File: src/rtl/alu_sequencer.sv
// alu_sequencer: micro-sequencer for an external 4-bit ALU.
// It accepts one command at a time, drives the ALU operands and function
// select, and writes results back into an accumulator with carry and zero
// flags. MUL is a repeated-add loop that runs cmd_data+1 cycles.
module alu_sequencer (
   input  logic       clk,
   input  logic       reset,
   input  logic       cmd_valid,
   output logic       cmd_ready,
   input  logic [2:0] cmd_op,
   input  logic [3:0] cmd_data,
   output logic [3:0] alu_a,
   output logic [3:0] alu_b,
   output logic [2:0] alu_f,
   input  logic [3:0] alu_s,
   input  logic       alu_c,
   input  logic       alu_z,
   output logic [3:0] acc,
   output logic       c_flag,
   output logic       z_flag,
   output logic [3:0] out_data,
   output logic       out_valid,
   output logic       done
);

   // Command opcodes
   localparam logic [2:0] OP_NOP  = 3'b000;
   localparam logic [2:0] OP_LD   = 3'b001;
   localparam logic [2:0] OP_ADD  = 3'b010;
   localparam logic [2:0] OP_CMP  = 3'b011;
   localparam logic [2:0] OP_NAND = 3'b100;
   localparam logic [2:0] OP_OUT  = 3'b101;
   localparam logic [2:0] OP_MUL  = 3'b110;

   // ALU function selects
   localparam logic [2:0] F_PASS_A = 3'b000;
   localparam logic [2:0] F_SUB    = 3'b001;
   localparam logic [2:0] F_PASS_B = 3'b010;
   localparam logic [2:0] F_ADD    = 3'b011;
   localparam logic [2:0] F_NAND   = 3'b100;

   typedef enum logic [1:0] {
      ST_IDLE = 2'b00,
      ST_EXEC = 2'b01,
      ST_MUL  = 2'b10,
      ST_DONE = 2'b11
   } state_t;

   state_t     r_state;
   logic [2:0] r_op;
   logic [3:0] r_data;
   logic [3:0] r_acc;
   logic       r_c;
   logic       r_z;
   logic [3:0] r_out_data;
   logic       r_out_valid;
   logic       r_done;
   logic       r_cmd_ready;
   logic [3:0] r_p;
   logic [3:0] r_m;
   logic [3:0] r_n;
   logic       r_k;

   logic [3:0] w_alu_a;
   logic [3:0] w_alu_b;
   logic [2:0] w_alu_f;
   logic       w_accept;

   // Map a single-cycle opcode onto the ALU function it needs
   function automatic logic [2:0] op_to_func(input logic [2:0] op);
      logic [2:0] f;
      case (op)
         OP_LD:   f = F_PASS_B;
         OP_ADD:  f = F_ADD;
         OP_CMP:  f = F_SUB;
         OP_NAND: f = F_NAND;
         OP_OUT:  f = F_PASS_A;
         default: f = F_PASS_A;
      endcase
      return f;
   endfunction

   assign w_accept = cmd_valid && r_cmd_ready;

   // ALU operand/function decode from the current state (idle value: acc, 0, pass A)
   always_comb begin
      w_alu_a = r_acc;
      w_alu_b = 4'd0;
      w_alu_f = F_PASS_A;
      case (r_state)
         ST_EXEC: begin
            w_alu_a = r_acc;
            w_alu_b = r_data;
            w_alu_f = op_to_func(r_op);
         end
         ST_MUL: begin
            if (r_n != 4'd0) begin
               w_alu_a = r_p;
               w_alu_b = r_m;
               w_alu_f = F_ADD;
            end else begin
               w_alu_a = r_acc;
               w_alu_b = 4'd0;
               w_alu_f = F_PASS_A;
            end
         end
         default: begin
            w_alu_a = r_acc;
            w_alu_b = 4'd0;
            w_alu_f = F_PASS_A;
         end
      endcase
   end

   // Sequencer FSM: command accept, execution, multiply loop and result write-back
   always_ff @(posedge clk or posedge reset) begin
      if (reset) begin
         r_state     <= ST_IDLE;
         r_op        <= 3'd0;
         r_data      <= 4'd0;
         r_acc       <= 4'd0;
         r_c         <= 1'b0;
         r_z         <= 1'b0;
         r_out_data  <= 4'd0;
         r_out_valid <= 1'b0;
         r_done      <= 1'b0;
         r_cmd_ready <= 1'b1;
         r_p         <= 4'd0;
         r_m         <= 4'd0;
         r_n         <= 4'd0;
         r_k         <= 1'b0;
      end else begin
         case (r_state)
            ST_IDLE: begin
               r_done      <= 1'b0;
               r_out_valid <= 1'b0;
               if (w_accept) begin
                  r_op        <= cmd_op;
                  r_data      <= cmd_data;
                  r_cmd_ready <= 1'b0;
                  if (cmd_op == OP_MUL) begin
                     r_p     <= 4'd0;
                     r_m     <= r_acc;
                     r_n     <= cmd_data;
                     r_k     <= 1'b0;
                     r_state <= ST_MUL;
                  end else begin
                     r_state <= ST_EXEC;
                  end
               end else begin
                  r_cmd_ready <= 1'b1;
               end
            end
            ST_EXEC: begin
               case (r_op)
                  OP_LD: begin
                     r_acc <= alu_s;
                     r_z   <= alu_z;
                  end
                  OP_ADD: begin
                     r_acc <= alu_s;
                     r_c   <= alu_c;
                     r_z   <= alu_z;
                  end
                  OP_CMP: begin
                     r_c <= alu_c;
                     r_z <= alu_z;
                  end
                  OP_NAND: begin
                     r_acc <= alu_s;
                     r_z   <= alu_z;
                  end
                  OP_OUT: begin
                     r_out_data  <= alu_s;
                     r_out_valid <= 1'b1;
                  end
                  default: begin
                     r_acc <= r_acc;
                  end
               endcase
               r_done  <= 1'b1;
               r_state <= ST_DONE;
            end
            ST_MUL: begin
               if (r_n != 4'd0) begin
                  r_p <= alu_s;
                  r_k <= r_k | alu_c;
                  r_n <= r_n - 4'd1;
               end else begin
                  r_acc   <= r_p;
                  r_c     <= r_k;
                  r_z     <= (r_p == 4'd0);
                  r_done  <= 1'b1;
                  r_state <= ST_DONE;
               end
            end
            ST_DONE: begin
               r_done      <= 1'b0;
               r_out_valid <= 1'b0;
               r_cmd_ready <= 1'b1;
               r_state     <= ST_IDLE;
            end
            default: begin
               r_done      <= 1'b0;
               r_out_valid <= 1'b0;
               r_cmd_ready <= 1'b1;
               r_state     <= ST_IDLE;
            end
         endcase
      end
   end

   assign cmd_ready = r_cmd_ready;
   assign alu_a     = w_alu_a;
   assign alu_b     = w_alu_b;
   assign alu_f     = w_alu_f;
   assign acc       = r_acc;
   assign c_flag    = r_c;
   assign z_flag    = r_z;
   assign out_data  = r_out_data;
   assign out_valid = r_out_valid;
   assign done      = r_done;

endmodule

File: config.mk
export PLATFORM = asap7
export DESIGN_NAME = alu_sequencer
export DESIGN_NICKNAME = d
export VERILOG_FILES = /design/src/rtl/alu_sequencer.sv
export SDC_FILE = /design/constraint.sdc
export NUM_CORES = 1
export LEC_CHECK = 0
export BUFFER_PORTS_ARGS = -buffer_cell BUFx3_ASAP7_75t_R
export CORE_ASPECT_RATIO = 2
export CORE_UTILIZATION = 56
export CORNER = TC
export CTS_CLUSTER_SIZE = 12
export DETAILED_ROUTE_END_ITERATION = 12
export HOLD_SLACK_MARGIN = 8.0
export PLACE_DENSITY = 0.85
export SLEW_MARGIN = 5
export SYNTH_ARGS = -nofsm -noshare
export SYNTH_HDL_FRONTEND = slang
export SYNTH_SLANG_ARGS = --single-unit
File: constraint.sdc
# times in ps, capacitances in fF
create_clock -name clk -period 300 [get_ports clk]
set_input_delay 45 -clock clk [delete_from_list [all_inputs] [get_ports clk]]
set_output_delay 45 -clock clk [all_outputs]
set_load 2 [all_outputs]
==> run summary, run 1 <==
The run finished, with violations left. The final reports fail on negative setup slack. Across the VDD grid, the largest voltage drop is 9.82 mV.

The number of buffers inserted during clock tree synthesis was 5. The class of the tightest hold or removal check was input port to flip-flop. The floorplan has 37 rows. The headroom to the max-slew limit is 0.663, and the register-to-register path setup slack is 21 ps. The run gives 255 ps as the required time at the worst-slack endpoint. Counting instances, the worst hold path has a depth of 3. Final cycle utilization of the critical path: 1.01. The netlist uses 31 different library cells. The register area share after synthesis is 0.463, and the proportion of register bits with asynchronous set or reset after synthesis is 1.00. The run gives 255 as the total of fill cells in the finished design.

Sorting the synthesized cells by how often they occur yields 35 x DFFASRHQNx1, 30 x NAND2x1, 27 x OA21x2. Setup repair after global routing could not meet its margin everywhere. In the synthesized netlist, the number of instances is 204. Die span in x: 7.06 um. TritonCTS built the clock tree. The critical setup path kind was flip-flop to primary output. The final-report max-slew violation count is 0, and the number of cells traversed by the worst register-to-register path is 6.

The tools report the end of the worst register-to-register path as acc[0]. From bottom edge to top edge, the die measures 12.1 um. The buffering stage count on the worst path with inverters included is 1. Clock latency on the worst-skew pair, taken at its later pin, is 53 ps. The tools report the number of global-route vias before repair as 2,162. Detailed routing inserted a total of 2,295 vias. The run gives 20.4 ps as the worst hold margin. By area the synthesized netlist is led by DFFASRHQNx1 46%, OA21x2 9.6%, NAND2x1 9.2%.

The run gives 0 as the number of DRC violations after detailed routing. The worst hold path terminates at c_flag. In this run the worst path has a maximum fanout of 7. After synthesis the cells add up to 28.7 um^2. Half-perimeter wire length after detailed placement: 470 um. Summed over all layers, the global routing overflow is 0. Setup violations remaining at the end of the flow were counted as 4.

Beginning of the worst register-to-register path: r_state[0]. The slack of the critical path was -2.15 ps. The synthesized area divided by synthesized cell count was 0.141 um^2; the standby leakage power was 0.0270 uW. For the overall routed net length, the log shows 645 um. In this run, synthesis produced a sequential element count of 35. In this run the count of I/O pins placed on the die edge is 40.

The clock passes through at most 2 buffers. Share of the synthesized area in the top cell type: 0.463. The tools report the worst slack at placement as 20.0 ps.

The count of input and output buffers was 39; the pin count of the biggest net entering global routing was 36. The length of the first detailed-routing pass in iterations is 2, and the area growth from synthesis to layout is 33.9%. The worst setup path is launched from a flip-flop. For the pin with the worst max-slew slack, the measured transition is 108 ps. The tree is rooted in a BUFx2. The signal arrival time at the worst endpoint is 257 ps, and the initial detailed-routing violation count is 49.

The number of nets in the layout came out at 318. For this run, the slowest stage of the critical path takes 67 ps. In this run the most critical hold path is launched from alu_c. The worst setup path is captured at a primary output. Max-cap violations in this run came to 0. In the post-synthesis netlist, the cell with the most instances is DFFASRHQNx1.

The die covers 85.6 um^2. The design draws 961 uW. For this run, the leading register cell type out of synthesis is DFFASRHQNx1. Walking the worst path, the cells encountered are AND4x2 -> NOR3x2 -> NAND2x1 -> OA21x2 -> BUFx6f. Clock-pin slew was measured on the worst setup and hold paths at 31 ps. Subtracting the final worst setup slack from the clock period gives 302 ps. The first global-routing pass estimated 1040 um of wire.

The area inside the core boundary came out at 50.2 um^2. In this run the power density over the cells is 25,000 mW/mm^2. At the end of routability-driven placement, the weighted congestion stood at 0.564. Broken down by cell family, the worst path's largest delay share belongs to simple AND/OR/NAND/NOR gates.

After detailed routing, the average wire length per cell comes to 1.71 um. The cell with the biggest individual delay on the critical path was DFFASRHQNx1. For the final database, setup skew stands at 4.94 ps. The share of cells above drive strength 1 works out to 0.409. The final core area utilization came out at 0.765. Static timing analysis puts the maximum clock frequency at 3310 MHz.

The run gives 1 as the total of warnings raised by yosys. Once detail routing completed, the nets flagged for antenna violations numbered 0. The number of H-tree levels is 2, and the routed via count divided by cell count is 6.09. The dominant cell type by area after synthesis is DFFASRHQNx1. Counting every sink on the clock net gives 35.

The starting density of the core is 0.572, and the number of antenna cells inserted is 0. For the number of hold-slack violations in the final timing report, the log shows 0. For the global-route usage over all layers, the log shows 0.0974.
-- sequential cells by signal, indices dropped and copies added (netlist names) --
signal,cells
done,1
out_data,4
r_state,2
r_p,4
c_flag,1
r_op,3
z_flag,1
r_k,1
out_valid,1
cmd_ready,1
r_m,4
acc,4
r_n,4
r_data,4
-- logic make-up after synthesis --
logic type	count (synthesis)	synth area share
AO/OA/AOI/OAI	58	0.219
XOR/XNOR	1	0.00559
buffers and inverters	37	0.0793
flip-flops	35	0.463
other	1	0.00153
AND/OR/NAND/NOR	72	0.232
-- worst max path at each step --
stage,slack [ps],endpoint,from,cells after the start
after floorplan,38,alu_a[2],r_n[0],5
after global placement,24,alu_a[0],r_n[0],5
after detailed placement,20,alu_a[2],r_n[0],5
after CTS,-1,alu_a[2],r_n[2],5
after global routing,-12,alu_a[0],r_n[2],5
final,-2,alu_a[0],r_n[2],5
-- area by class of cell --
| class | count | area (um^2) | area share |
|---|---|---|---|
| flip-flops and latches | 35 | 13.3 | 0.345 |
| repair buffers | 66 | 6.04 | 0.157 |
| inverters | 27 | 1.27 | 0.0330 |
| tie cells | 35 | 1.53 | 0.0399 |
| multi-input cells | 132 | 13.4 | 0.350 |
| well taps | 74 | 2.16 | 0.0562 |
| clock buffers | 8 | 0.714 | 0.0186 |
-- per-layer routing --
layer / part of all wire / GRT usage / up-vias / wire length (um)
M7: 0 / 0 / - / 0
M6: 0 / 0 / 0 / 0
M5: 0.047 / 0.0390 / 0 / 30
M4: 0.084 / 0.0316 / 28 / 54
M3: 0.58 / 0.223 / 170 / 373
M2: 0.29 / 0.177 / 1252 / 186
M1: - / - / 845 / -
-- power by group --
group	switching (uW)	internal, uW
clock	45.0	37.3
combinational	274	308
sequential	59.3	237
total	379	582
-- cell usage in the layout, fill, tap and decap left out, types with 2 or more instances in the layout --
master,synthesis,layout
AO22x1,5,5
OA211x2,2,2
OAI22x1,4,4
OR2x2,3,3
AND2x2,9,9
NAND2x1,30,30
OAI21x1,5,5
INVx1,25,25
AND4x1,3,2
AND3x1,13,12
OR4x1,4,4
DFFASRHQNx1,35,35
BUFx2,6,17
OA21x2,27,27
TIEHIx1,1,35
BUFx3,1,49
OR3x1,4,3
AO21x1,12,12
AND5x1,2,2
BUFx6f,0,7
-- tightest hold or removal path, stage by stage --
cell and delay, ps:
BUFx3 15, AND3x1 14, AO21x1 17
-- through the flow --
stage               setup TNS, ps  instance area, um^2  std cells
floorplan                       0                 30.2        238
global placement                0                 35.3        348
detailed placement              0                 35.3        348
CTS                         -3.66                 37.3        366
global route                -67.3                 38.4        377
finish                      -7.15                 38.4        377
-- timing repair --
| item | in CTS | in global routing |
|---|---|---|
| resized for setup | 8 | 6 |
| pin swaps | 2 | 1 |
| setup buffers | 9 | 1 |
| hold buffers | 0 | 10 |
| hold endpoints to repair | 0 | 14 |
| setup endpoints to repair | 10 | 10 |
| gates cloned | 1 | 0 |
Note: power is estimated with default switching activity, not from simulation.
==> inputs of run 2 (changes only) <==
--- a/config.mk
+++ b/config.mk
@@ -6,13 +6,15 @@
 export NUM_CORES = 1
 export LEC_CHECK = 0
 export BUFFER_PORTS_ARGS = -buffer_cell BUFx3_ASAP7_75t_R
+export CAP_MARGIN = 0
 export CORE_ASPECT_RATIO = 2
-export CORE_UTILIZATION = 56
+export CORE_UTILIZATION = 58
 export CORNER = TC
+export CTS_BUF_LIST = BUFx2_ASAP7_75t_R
 export CTS_CLUSTER_SIZE = 12
 export DETAILED_ROUTE_END_ITERATION = 12
 export HOLD_SLACK_MARGIN = 8.0
-export PLACE_DENSITY = 0.85
+export PLACE_DENSITY = 0.87
 export SLEW_MARGIN = 5
 export SYNTH_ARGS = -nofsm -noshare
 export SYNTH_HDL_FRONTEND = slang
==> run 2 against run 1 <==
The run still ends with negative setup slack unresolved; die area shrank 2.7%; cell count fell by 2.4%; worst setup slack got worse by 13 ps; non-clock buffer count fell by 7; critical path depth is the same; sequential cell count unchanged; critical endpoint is now alu_a[3].
==> run summary, run 2 (synthesized netlist as in run 1, its figures left out) <==
At the end of routability-driven placement, the weighted congestion stood at 0.585. Setup repair after global routing could not meet its margin everywhere. Total power for the finished layout comes to 949 uW. The peak clock frequency supported by timing was 3170 MHz; the share of cells above drive strength 1 was 0.399. Clock edge transition at the registers on the reported setup and hold paths: 33 ps. Row generation in the floorplan step produced 36 rows. The library cells used most frequently in the layout, excluding fill and tap cells, are 49 x BUFx3, 35 x DFFASRHQNx1, 35 x TIEHIx1. After detailed routing, the average wire length per cell comes to 1.81 um. After detailed routing, the M4 layer carries 65 um of wire. The number of global-route vias before repair was 2,301.

TritonCTS built the clock tree. The critical setup path kind is flip-flop to primary output. The number of H-tree levels is 2. The total area inside the core boundary comes to 47.8 um^2. Counting the buffers created by CTS gives 5. For the M3 wire length, the log shows 396 um. Headroom to the max-slew limit: 0.646. The run gives 1030 um as the first-pass GRT wire length. Final cycle utilization of the critical path: 1.05.

The longest clock path from root to sink contains 2 buffers. Standby leakage power: 0.0264 uW. The chip height was 11.9 um. The final reports fail on negative setup slack. After global routing the overflow that remains totals 0. The first TritonRoute pass finished after 4 iterations. The detailed router put a total of 171 um of wire on M2. The worst voltage drop across the vdd grid came out at 9.64 mV. In the final design database the tool counted 311 nets. Along the worst path, the maximum fanout reaches 6.

The worst hold margin is 10.3 ps, and the number of antenna cells inserted is 0. The routed design has 666 um of wire. Max-cap violations in this run came to 0.

During placement, the flow inserted port buffers numbering 39. After the first detailed-routing iteration, the DRC count stood at 46. Leaving out fill and tap cells, the most frequent cell in the layout is BUFx3.

Signal arrival time at the worst endpoint: 271 ps. Area growth from synthesis to layout: 31.8%. Half-perimeter wire length after detailed placement: 507 um.

Setup violations remaining at the end of the flow were counted as 9. Routed via count divided by cell count: 6.11. The clock reaches the later pin of the worst-skew pair after 51 ps.

The tools report the total number of clock tree sinks as 35. The tools report the kind of start point of the critical path as a flip-flop. The starting density of the core is 0.600. In the routed design, unresolved DRC markers number 0. The number of hold-slack violations in the final timing report was 0. In the final timing run, aggregate negative setup slack is -82.1 ps. The logs give 0 for the final-report max-slew violation count and 0 for the number of nets with antenna violations after detailed routing. The floorplan step set the die width to 6.97 um. The global-route usage over all layers is 0.0988. The class of the tightest hold or removal check was input port to flip-flop. The slew at the pin closest to its max-slew limit came out at 113 ps. The total number of vias is 2,250, and the total of fill cells in the finished design is 244.

The floorplan step defined a die boundary enclosing 83.3 um^2. Counting I/O delays and the setup requirement, the final critical path takes 316 ps. The number of ports placed on the die boundary is 40.

Dividing total power by cell area gives a power density of 25,100 mW/mm^2. Across the routed clock network, the largest skew measured is 4.48 ps. The required time at the worst-slack endpoint was 255 ps.

The flow ran to the end, but the final reports show violations. The worst setup path is captured at a primary output. Entering global routing, the biggest net connects 24 pins.

The clock tree root driver cell was BUFx2. Slack of the critical path: -15.5 ps.
run 2: power by group:
group          switching (uW)  total (uW)  internal (uW)
logic                     276         582            306
clock network            45.3        67.3           22.0
registers                63.1         300            237
run 2: cell type report:
type | count | area (um^2) | area share
clock buffers | 6 | 0.437 | 0.0116
clock inverters | 2 | 0.117 | 0.00309
inverters | 27 | 1.27 | 0.0336
multi-input cells | 132 | 13.6 | 0.359
flip-flops and latches | 35 | 13.3 | 0.351
well taps | 72 | 2.10 | 0.0555
tie cells | 35 | 1.53 | 0.0405
repair buffers | 59 | 5.53 | 0.146
run 2: per-stage QoR:
| stage | util | std cells | area (um^2) | setup WS (ps) |
|---|---|---|---|---|
| after global routing | 0.792 | 368 | 37.8 | -18.7 |
| after CTS | 0.774 | 362 | 36.9 | -8.69 |
| final | 0.792 | 368 | 37.8 | -15.5 |
| after detailed placement | 0.737 | 345 | 35.2 | 19.3 |
| after floorplan | - | 238 | 30.2 | 37.6 |
| after global placement | 0.737 | 345 | 35.2 | 24.1 |
run 2: layer usage:
metal | GRT usage | up-vias | share of wire
M7 | 0 | - | 0
M6 | 0 | 0 | 0
M5 | 0.0409 | 0 | 0.048
M4 | 0.0287 | 32 | 0.098
M3 | 0.241 | 178 | 0.59
M2 | 0.164 | 1210 | 0.26
M1 | - | 830 | -
run 2: path summary, 6_finish.rpt:
kind	startpoint	end	slack (ps)	cells after the start
worst max-delay path	r_n[1]	alu_a[3]	-16	5
worst min-delay path	cmd_data[2]	r_data[2]	10	2
worst max register to register	r_n[1]	r_n[0]	2	8
worst min register to register	done	done	56	1
max in group asynchronous	reset	r_n[2]	196	3
min in group asynchronous	reset	c_flag	11	2
run 2: critical path, cell delays in order, from the launching register on:
cell and delay (ps):
DFFASRHQNx1 76, AND4x2 51, NOR3x2 26, NAND2x1 19
OA21x2 27, BUFx6f 17
run 2: what timing repair did:
| action | CTS | global route |
|---|---|---|
| gates cloned | 1 | 0 |
| endpoints found under the setup margin | 10 | 10 |
| hold buffers | 0 | 3 |
| pin swaps | 3 | 1 |
| hold endpoints to repair | 0 | 3 |
| resized for setup | 7 | 5 |
| setup buffers | 8 | 3 |
